[src/rtl/multi_sync_filter.sv]
// Multi-channel input conditioner: sync chain, glitch filter, edge strobes per channel.
// Optional saturating rising-edge counters are built when MSF_EDGE_CNT_EN is defined.
module multi_sync_filter #(
  parameter int unsigned N_CH   = 8,
  parameter int unsigned STAGES = 2,
  parameter int unsigned FILT   = 3,
  parameter int unsigned CNT_W  = 16
) (
  input  logic                    clk,
  input  logic                    aresetn,
  input  logic [N_CH-1:0]         i_signal,
  input  logic                    i_cnt_clr,
  output logic [N_CH-1:0]         o_signal,
  output logic [N_CH-1:0]         o_rise,
  output logic [N_CH-1:0]         o_fall,
  output logic                    o_any_rise,
  output logic [N_CH*CNT_W-1:0]   o_count
);

  localparam int unsigned    RunW   = (FILT > 1) ? $clog2(FILT) : 1;
  localparam logic [RunW-1:0] RunMax = RunW'(FILT - 1);

  logic [N_CH-1:0] sync_q [STAGES];
  logic [N_CH-1:0] s;
  logic [RunW-1:0] run_q  [N_CH];
  logic [RunW-1:0] run_d  [N_CH];
  logic [N_CH-1:0] sig_q, sig_d;
  logic [N_CH-1:0] rise_q, rise_d;
  logic [N_CH-1:0] fall_q, fall_d;
  logic            any_rise_q;

  always_ff @(posedge clk or negedge aresetn) begin
    if (!aresetn) begin
      for (int i = 0; i < STAGES; i++) sync_q[i] <= '0;
    end else begin
      sync_q[0] <= i_signal;
      for (int i = 1; i < STAGES; i++) sync_q[i] <= sync_q[i-1];
    end
  end

  assign s = sync_q[STAGES-1];

  // A sample equal to the current output restarts the run, so only FILT
  // consecutive differing samples can flip the output.
  always_comb begin
    sig_d = sig_q;
    for (int k = 0; k < N_CH; k++) begin
      run_d[k] = run_q[k];
      if (s[k] == sig_q[k]) begin
        run_d[k] = '0;
      end else if (run_q[k] == RunMax) begin
        sig_d[k] = s[k];
        run_d[k] = '0;
      end else begin
        run_d[k] = run_q[k] + 1'b1;
      end
    end
    rise_d = sig_d & ~sig_q;
    fall_d = ~sig_d & sig_q;
  end

  always_ff @(posedge clk or negedge aresetn) begin
    if (!aresetn) begin
      for (int k = 0; k < N_CH; k++) run_q[k] <= '0;
      sig_q      <= '0;
      rise_q     <= '0;
      fall_q     <= '0;
      any_rise_q <= 1'b0;
    end else begin
      for (int k = 0; k < N_CH; k++) run_q[k] <= run_d[k];
      sig_q      <= sig_d;
      rise_q     <= rise_d;
      fall_q     <= fall_d;
      any_rise_q <= |rise_d;
    end
  end

  assign o_signal   = sig_q;
  assign o_rise     = rise_q;
  assign o_fall     = fall_q;
  assign o_any_rise = any_rise_q;

`ifdef MSF_EDGE_CNT_EN
  logic [CNT_W-1:0] cnt_q [N_CH];

  // A clear coinciding with a rise keeps that rise as the first count.
  always_ff @(posedge clk or negedge aresetn) begin
    if (!aresetn) begin
      for (int k = 0; k < N_CH; k++) cnt_q[k] <= '0;
    end else begin
      for (int k = 0; k < N_CH; k++) begin
        if (i_cnt_clr) begin
          cnt_q[k] <= CNT_W'(rise_q[k]);
        end else if (rise_q[k] && (cnt_q[k] != '1)) begin
          cnt_q[k] <= cnt_q[k] + 1'b1;
        end
      end
    end
  end

  always_comb begin
    o_count = '0;
    for (int k = 0; k < N_CH; k++) o_count[k*CNT_W +: CNT_W] = cnt_q[k];
  end
`else
  logic unused_cnt_clr;
  assign unused_cnt_clr = i_cnt_clr;
  assign o_count        = '0;
`endif

endmodule

[config.mk]
export PLATFORM = asap7
export DESIGN_NAME = multi_sync_filter
export DESIGN_NICKNAME = d
export VERILOG_FILES = /design/src/rtl/multi_sync_filter.sv
export SDC_FILE = /design/constraint.sdc
export NUM_CORES = 1
export LEC_CHECK = 0
export BUFFER_PORTS_ARGS = -buffer_cell BUFx2_ASAP7_75t_R
export CELL_PAD_IN_SITES_DETAIL_PLACEMENT = 1
export CELL_PAD_IN_SITES_GLOBAL_PLACEMENT = 1
export CORE_MARGIN = 2
export CORE_UTILIZATION = 30
export CORNER = TC
export CTS_CLUSTER_SIZE = 12
export DETAILED_ROUTE_END_ITERATION = 8
export PLACE_DENSITY = 0.77
export SLEW_MARGIN = 20
export SYNTH_ARGS = -nofsm -noshare
export SYNTH_HDL_FRONTEND = slang
export SYNTH_SLANG_ARGS = --single-unit
[constraint.sdc]
# times in ps, capacitances in fF
create_clock -name clk -period 375 [get_ports clk]
set_clock_uncertainty 20 [all_clocks]
set_input_delay 75 -clock clk [delete_from_list [all_inputs] [get_ports clk]]
set_output_delay 75 -clock clk [all_outputs]
set_load 5 [all_outputs]
Word level (Yosys, flattened, before mapping)
Cells that the tools add are included.
- register bits: 57
- bits of input ports: 11
- output and inout port bits: 153
- logic and storage cells: 75
- add/subtract/negate cells: 8
- equality and inequality tests: 16
- multiplexer cells: 32
- bitwise operators: 4
- reduce and logical (&&, ||, !) cells: 1
- operators with widths (kind ; count):
    $mux W2 ; 16
    $add A2 B1 Y2 const B ; 8
    $and A8 B8 Y8 ; 2
    $eq A2 B2 Y1 const B ; 8
    $mux W1 ; 16
    $not A8 Y8 ; 2
    $eq A1 B1 Y1 ; 8
    $reduce_or A8 Y1 ; 1

Logic depth before layout (Yosys ltp)
Gate-level depths: netlist of the first run.
- depth after elaboration: 5
- gate-level depth with buffers: 4
- mapped depth without buffers: 4

Worst setup path after synthesis of the first run
No wires, ideal clock.
- kind: flip-flop to flip-flop
- from: register run_q[15] (netlist name)
- to: register any_rise_q (netlist: o_any_rise)
- library setup time: 8.2 ps
- arrival time: 178.3 ps
- data required time: 346.8 ps
- setup slack: 168.4 ps
- cell stages (with the launch flop): 5
- path buffers: 0
- clock period less this slack: 206.6 ps
- path through: DFFASRHQNx1 > INVx2 > AND4x2 > OR4x1 > OR5x1
- word-level cells in the longest chain between the ends: 5
- ends and longest elaborated chain (item ; RTL line ; text):
    from (decl) ; 25 ; logic [RunW-1:0] run_q [N_CH];
    $eq A2 B2 Y1 ; 51 ; end else if (run_q[k] == RunMax) begin
    $mux W1 ; 51 ;
    $mux W1 ; 49 ; if (s[k] == sig_q[k]) begin
    $and A8 B8 Y8 ; 58 ; rise_d = sig_d & ~sig_q;
    named net rise_d[0] ; 28 ; logic [N_CH-1:0] rise_q, rise_d;
    $reduce_or A8 Y1 ; 74 ; any_rise_q <= |rise_d;
    to (signal assigned) ; 74 ;
    to (decl) ; 30 ; logic any_rise_q;
The timed path passes the listed nets, and every way through them passes these cells.

Worst setup path after layout of the first run
- from: register sig_q[5] (netlist: o_signal[5])
- to: output port o_signal[5]
- RTL lines (item ; RTL line ; text):
    from (decl) ; 27 ; logic [N_CH-1:0] sig_q, sig_d;
    from (signal assigned) ; 71 ; sig_q <= sig_d;
    to (decl) ; 13 ; output logic [N_CH-1:0] o_signal,
No word-level cell between the ends.

==> flow_summary.toml, run 1 <==
[power]
share_comb_of_total_power = 0.373
swShare = 0.393
switching_power_w = 0.000252
powerDensity_nw_per_um2 = 13700
power_leakage_nw = 24.4
p_int_w = 0.000389
p_clk_frac = 0.238
max-vdd-ir-drop_uv = 2690
pwr-share-seq = 0.389
power.total_w = 0.000641

[worst_setup_path]
critPathKind = "reg -> out"
endpoint_kind = "output pin"
crit_path_start_kind = "flip-flop"
cp_slowest_stage_delay_ps = 71
worstPathArrival_ps = 188
cp.required_ps = 280
crit_fanout = 3
crit_family = "flip-flops"
path_buf_inv = 2
path_cells = "INVx1, BUFx2"
slowest_stage = "DFFASRHQNx1"

[hold_path]
hold_path_class = "in -> async"

[clocking]
cts_sinks = 57
clockRootBuffer = "BUFx4"
numCtsBuffers = 9
clk_latency_ps = 60
cts.clk_slew.worst_paths_ps = 19
post-cts-setup-buffers = 0
cts.path.max_buffers = 2
htree_levels = 3
cts_tree = "done"

[yosys]
syn_avg_cell_area_um2 = 0.130
ys_warn_count = 1
ys.flop_type = "DFFASRHQNx1"
synth.largest_area_cell = "DFFASRHQNx1"
synth-seq-cells = 57
ys_types = 15
synthArstFlopShare = 1.00
synth_area_leaders = "DFFASRHQNx1 (54%), BUFx2 (23%), INVx1 (5.9%)"
syn_inst = 310
synth_top_area_frac = 0.537
syn_area_um2 = 40.3
synthTopCellsByCount = "BUFx2 (128), DFFASRHQNx1 (57), INVx1 (54)"
yosysMostFrequentCell = "BUFx2"
synth-seq-area-share = 0.537

[die]
start_util = 0.309
ioPinCount = 164
die_w_um = 15.6
die_h_um = 15.6
rows = 42
core_um2 = 130
die_area_um2 = 243

[flow_run]
cap_violations = 0

[cells_and_area]
multi_input_area_um2 = 6.69
drive_gt1_frac = 0.193
syn_to_final_growth_pct = 16.3
seq_area_um2 = 21.6
fin_nets = 431
diodes = 0
final_cells = 508
n_fill_cell = 861

[routing]
vias_per_cell = 4.63
wire_per_inst_um = 1.69
first_pass_iters = 4
drc = 0
num_vias = 2351
wl_um = 859
drtIter0Drc = 64
ant_nets = 0

[grt]
grt_max_degree = 58
grt_pass1_vias = 2360
gr-usage-all-layers = 0.0423
grt_remaining_overflow = 0
grt_pass1_wl_um = 1300

[timing]
min_period_ps = 283
fin_crit_sh = 0.754
fmaxAchievable_mhz = 3540
hold_viol = 0
totalNegativeSetupSlack_ps = 0
relSlewSlack = 0.722
setup_violations = 0
worstMarginPinSlew_ps = 89.0
slew_viol_final = 0
rsz0062_at_grt = "false"
holdWs_ps = 2.17
setup_ws_ps = 92.3

[place]
gp_congestion = 0.514
place_ws_ps = 157
post-dp-hpwl_um = 730
port_buffers = 34
dp.cells = 483

[status]
status = "complete, no violations"
==> registers in the layout, indices dropped and copies added, names as in the netlist <==
name	count
o_rise	8
run_q	16
o_fall	8
o_signal	8
s	8
sync_q	8
o_any_rise	1
==> through the flow <==
| stage | util | instance area [µm²] |
|---|---|---|
| after CTS | 0.355 | 46.3 |
| after detailed placement | 0.336 | 43.9 |
| after global routing | 0.359 | 46.8 |
| final | 0.359 | 46.8 |
| after global placement | 0.336 | 43.9 |
| after floorplan | - | 48.3 |
==> routing by layer <==
layer  global-route usage  wire length [µm]  vias up
M7                      0                 0        -
M6                      0                 0        0
M5                 0.0176                68        0
M4                 0.0384               128      102
M3                 0.0845               410      215
M2                 0.0686               251     1185
M1                      -                 -      849
==> layout make-up <==
type | count | area share
flip-flops and latches | 57 | 0.461
tie cells | 185 | 0.173
multi-input cells | 66 | 0.143
repair buffers | 44 | 0.0760
inverters | 57 | 0.0542
well taps | 84 | 0.0523
clock buffers | 14 | 0.0389
clock inverters | 1 | 0.00156
==> logic make-up after synthesis <==
kind of cell | Yosys count | share of synthesized area
buffers and inverters | 185 | 0.295
flip-flops | 57 | 0.537
AND/OR/NAND/NOR | 50 | 0.117
AO/OA/AOI/OAI | 8 | 0.0174
XOR/XNOR | 8 | 0.0319
other | 2 | 0.00217
==> power groups by stage <==
| stage | Sequential (W) | Combinational [W] | Clock [W] |
|---|---|---|---|
| 2_1_floorplan | 0.000247 | 0.000220 | 0 |
| 3_3_place_gp | 0.000251 | 0.000231 | 0 |
| 3_5_place_dp | 0.000254 | 0.000236 | 0 |
| 4_1_cts | 0.000250 | 0.000238 | 0.000156 |
| 5_1_grt | 0.000253 | 0.000253 | 0.000163 |
| 6_report | 0.000249 | 0.000239 | 0.000153 |
==> cell usage in the layout, fill, tap and decap left out, drive strengths merged, types with 16 or more instances in the layout <==
cell type / netlist / final
BUF: 128 / 58
TIEHI: 1 / 57
TIELO: 1 / 128
INV: 57 / 58
DFFASRHQN: 57 / 57
AND4: 16 / 16
AND3: 16 / 16
==> timing repair <==
action | CTS | global route
hold buffers | 8 | 0
endpoints found under the hold margin | 8 | 0
resized for setup | 0 | 0
==> final timing paths <==
check | slack [ps] | depth (start not counted) | endpoint | from
max in group asynchronous | 231 | 3 | o_rise[4] | aresetn
max | 92 | 2 | o_signal[5] | o_signal[5]
min in group clk | 11 | 2 | sync_q[13] | i_signal[5]
min | 2 | 1 | o_rise[2] | aresetn
min reg2reg | 26 | 1 | s[6] | sync_q[14]
max reg2reg | 153 | 4 | o_any_rise | run_q[1]
(Power assumes the default switching activity.)
==> run 2: changes to the inputs <==
ABC_AREA = 1   (was default)
PLACE_DENSITY = 0.79   (was 0.77)
clock period = 250 ps   (was 375 ps; I/O delays follow)
==> flow_summary.toml, run 2 <==
[clocking]
cts_sinks = 57
cts.clk_slew.worst_paths_ps = 20
clockRootBuffer = "BUFx4"
numCtsBuffers = 9
htree_levels = 3
clk_latency_ps = 60
cts.path.max_buffers = 2
cts_tree = "done"

[power]
max-vdd-ir-drop_uv = 5280
share_comb_of_total_power = 0.448
p_int_w = 0.000645
powerDensity_nw_per_um2 = 21000
power_leakage_nw = 29.7
power.total_w = 0.00108
pwr-share-seq = 0.345
p_clk_frac = 0.207
swShare = 0.404
switching_power_w = 0.000437

[hold_path]
hold_path_class = "in -> async"

[yosys]
synth-seq-cells = 57
synth_area_leaders = "DFFASRHQNx1 (51%), BUFx2 (22%), NOR2x2 (5.8%)"
synthArstFlopShare = 1.00
ys_types = 15
synth.largest_area_cell = "DFFASRHQNx1"
ys_warn_count = 1
synth_top_area_frac = 0.506
ys.flop_type = "DFFASRHQNx1"
syn_avg_cell_area_um2 = 0.136
syn_inst = 315
syn_area_um2 = 42.7
synthTopCellsByCount = "BUFx2 (128), DFFASRHQNx1 (57), INVx1 (33)"
synth-seq-area-share = 0.506
yosysMostFrequentCell = "BUFx2"

[die]
rows = 43
start_util = 0.311
die_area_um2 = 254
core_um2 = 137
die_h_um = 15.9
ioPinCount = 164
die_w_um = 15.9

[worst_setup_path]
crit_path_start_kind = "flip-flop"
critPathKind = "reg -> out"
worstPathArrival_ps = 174
endpoint_kind = "output pin"
cp_slowest_stage_delay_ps = 73
crit_fanout = 4
path_buf_inv = 2
crit_family = "flip-flops"
cp.required_ps = 180
slowest_stage = "DFFASRHQNx1"
path_cells = "INVx4, BUFx6f"

[routing]
drtIter0Drc = 59
first_pass_iters = 2
num_vias = 2412
ant_nets = 0
vias_per_cell = 4.43
wire_per_inst_um = 1.61
drc = 0
wl_um = 874

[cells_and_area]
layout_commonest_cell = "TIELOx1"
diodes = 0
syn_to_final_growth_pct = 20.9
multi_input_area_um2 = 9.07
final_cell_mix = "TIELOx1 (128), DFFASRHQNx1 (57), TIEHIx1 (57)"
regMostFlops = "run_q"
final_cells = 544
fin_nets = 464
drive_gt1_frac = 0.317
seq_area_um2 = 21.6
largest_reg_flops = 16
n_fill_cell = 888

[timing]
setup_ws_ps = 6.47
worstMarginPinSlew_ps = 112
rsz0062_at_grt = "true"
hold_viol = 0
setup_violations = 0
min_period_ps = 244
slew_viol_final = 0
fin_crit_sh = 0.974
relSlewSlack = 0.651
fmaxAchievable_mhz = 4110

[grt]
gr-usage-all-layers = 0.0414
grt_max_degree = 58
grt_pass1_wl_um = 1310
grt_pass1_vias = 2455
grt_remaining_overflow = 0

[flow_run]
cap_violations = 0

[place]
port_buffers = 34
post-dp-hpwl_um = 712
gp_congestion = 0.524
place_ws_ps = 53.9
dp.cells = 491

[status]
status = "complete, no violations"
run 2: changes by cell type after synthesis, moves of 4 or more:
cell,change
AND4x1,-12
OA21x2,+8
AND2x2,-8
INVx2,+5
NAND2x2,+8
NAND2x1,+13
OR3x1,-8
INVx1,-21
AO21x1,-8
AND4x2,-4
AND3x1,+8
INVx4,+7
NOR2x2,+17
run 2: power groups by stage:
stage	logic (W)	clock network, W	registers, W
after global routing	0.000509	0.000238	0.000378
after CTS	0.000451	0.000228	0.000373
after detailed placement	0.000400	0	0.000383
final	0.000484	0.000224	0.000374
after global placement	0.000394	0	0.000380
after floorplan	0.000375	0	0.000376
run 2: worst paths after layout:
check,startpoint,to,slack [ps],depth (start not counted)
max in group asynchronous,aresetn,run_q[5],165,3
worst min register to register,sync_q[15],s[7],24,1
worst min-delay path,aresetn,o_rise[7],2,3
min in group clk,i_signal[0],sync_q[8],4,3
worst max register to register,o_signal[0],run_q[15],37,4
worst max-delay path,o_signal[1],o_signal[1],6,2
run 2: worst register-to-register path: cells and delay by family, from the launching register on:
| kind | cells | stage delay [ps] |
|---|---|---|
| xor+xnor | 1 | 33 |
| buf+inv | 2 | 45 |
| flops | 1 | 74 |
| simple gates | 1 | 24 |
run 2: cell families after synthesis:
kind of cell,after synthesis,share of synthesized area
AOI/OAI and AO/OA,8,0.0191
buffers and inverters,177,0.279
and+or+nand+nor,63,0.163
DFF,57,0.506
xor gates and xnor gates,8,0.0301
other,2,0.00205
run 2: metal layers:
metal | up-vias | routed length, µm | global-route usage
M1 | 892 | - | -
M2 | 1209 | 255 | 0.0671
M3 | 202 | 383 | 0.0796
M4 | 109 | 128 | 0.0334
M5 | 0 | 107 | 0.0255
M6 | 0 | 0 | 0
M7 | - | 0 | 0
run 2: timing repair:
item	in CTS	in global routing
gates resized for setup	11	3
hold buffers	17	3
setup buffers	9	8
endpoints found under the setup margin	8	7
endpoints found under the hold margin	65	3
run 2: layout make-up:
class                   count  share of cell area
repair buffers             72               0.114
clock buffers              15              0.0348
inverters                  49              0.0503
clock inverters             1             0.00141
flip-flops and latches     57               0.419
tie cells                 185               0.157
well taps                  86              0.0486
multi-input cells          79               0.176
run 2: through the flow:
stage,setup TNS [ps],area (µm²),util,hold slack (ps)
4_1_cts,0,50.6,0.368,0.818
6_report,0,51.6,0.376,2.18
3_5_place_dp,0,46.5,0.339,27.1
3_3_place_gp,0,46.5,0.339,26.8
2_1_floorplan,0,50.7,-,8.84
5_1_grt,-1.69,51.6,0.376,0.0740
==> run 3: changes to the inputs <==
PLACE_DENSITY = 0.76   (was 0.79)
clock period = 305 ps   (was 250 ps; I/O delays follow)
==> flow_summary.toml, run 3 (same netlist as run 2, synthesis figures left out) <==
[status]
status = "complete, no violations"

[cells_and_area]
drive_gt1_frac = 0.285
utilization = 0.362
regMostFlops = "run_q"
syn_to_final_growth_pct = 16.6
final_cell_mix = "TIELOx1 (128), DFFASRHQNx1 (57), TIEHIx1 (57)"
diodes = 0
largest_reg_flops = 16
n_fill_cell = 883
fin_nets = 444
final_cells = 524
layout_commonest_cell = "TIELOx1"

[die]
rows = 43
die_h_um = 15.9
ioPinCount = 164
core_um2 = 137
start_util = 0.311
die_w_um = 15.9
die_area_um2 = 254

[clocking]
clk_latency_ps = 60
clockRootBuffer = "BUFx4"
numCtsBuffers = 9
cts.clk_slew.worst_paths_ps = 19
cts_sinks = 57
cts_tree = "done"
post_cts_resized = 0
htree_levels = 3
cts.path.max_buffers = 2

[timing]
worstMarginPinSlew_ps = 99.3
relSlewSlack = 0.690
setup_violations = 0
fmaxAchievable_mhz = 3760
rsz0062_at_grt = "false"
min_period_ps = 266
fin_crit_sh = 0.872
totalNegativeSetupSlack_ps = 0
hold_viol = 0
slew_viol_final = 0

[power]
powerDensity_nw_per_um2 = 16800
power_leakage_nw = 27.4
max-vdd-ir-drop_uv = 3930

[routing]
ant_nets = 0
first_pass_iters = 2
num_vias = 2272
wire_per_inst_um = 1.62
vias_per_cell = 4.34
wl_um = 847
drtIter0Drc = 47
drc = 0

[place]
post-dp-hpwl_um = 726
gp_congestion = 0.523
dp.cells = 491
port_buffers = 34

[grt]
grt_pass1_wl_um = 1290
gr-usage-all-layers = 0.0409
grt_max_degree = 37
grt_remaining_overflow = 0
grt_pass1_vias = 2394

[worst_setup_path]
worstPathArrival_ps = 185
reg2reg_setup_slack_ps = 107
endpoint_kind = "output pin"
reg2regPathDepth = 6
crit_path_start_kind = "flip-flop"
cp.required_ps = 224
critPathKind = "reg -> out"
crit_fanout = 4

[flow_run]
cap_violations = 0

[hold_path]
hold_path_class = "in -> async"
-- run 3: cell count changes in the layout (fill, tap and decap cells not counted), sizes merged --
cell	previous run	this run
BUF	87	68
INV	50	49
-- run 3: path summary, 6_finish.rpt --
| kind | start | to |
|---|---|---|
| setup / recovery | o_signal[5] | o_signal[5] |
| max in group asynchronous | aresetn | run_q[4] |
| hold / removal | aresetn | run_q[1] |
| setup reg to reg | o_signal[0] | o_any_rise |
| hold reg to reg | sync_q[13] | s[5] |
| min in group clk | i_signal[0] | sync_q[8] |
-- run 3: final cells by class --
cell class,count,area (µm²),share of cell area
tie cells,185,8.09,0.163
well taps,86,2.51,0.0504
multi-input cells,79,9.07,0.182
flip-flops and latches,57,21.6,0.434
repair buffers,52,3.86,0.0776
inverters,49,2.60,0.0522
clock buffers,16,2.03,0.0407
-- run 3: layer usage --
| layer | wire length (µm) | GRT usage | up-vias |
|---|---|---|---|
| M5 | 99 | 0.0259 | 0 |
| M7 | 0 | 0 | - |
| M1 | - | - | 852 |
| M4 | 130 | 0.0348 | 102 |
| M3 | 358 | 0.0753 | 187 |
| M2 | 258 | 0.0682 | 1131 |
| M6 | 0 | 0 | 0 |
-- run 3: timing repair --
item	CTS	global route
hold buffers	17	0
setup buffers	0	0
endpoints found under the hold margin	29	0
-- run 3: power breakdown --
part / switching, W / internal, W / total [W]
logic: 0.000214 / 0.000117 / 0.000331
clock network: 0.0000765 / 0.000122 / 0.000198
registers: 0.0000545 / 0.000254 / 0.000308
total: 0.000345 / 0.000492 / 0.000837
-- run 3: per-stage QoR --
stage	setup slack [ps]	area (µm²)	hold WS [ps]	total power [W]
3_3_place_gp	106	46.5	26.9	0.000634
3_5_place_dp	105	46.5	27.3	0.000642
5_1_grt	30.0	49.8	5.60	0.000870
6_report	39.1	49.8	7.67	0.000837
2_1_floorplan	111	50.7	19.8	0.000616
4_1_cts	36.3	49.8	7.10	0.000844
-- run 3: worst max-delay path: stages (launching register included) --
cell	delay (ps)
DFFASRHQNx1	76
INVx4	18
BUFx2	31
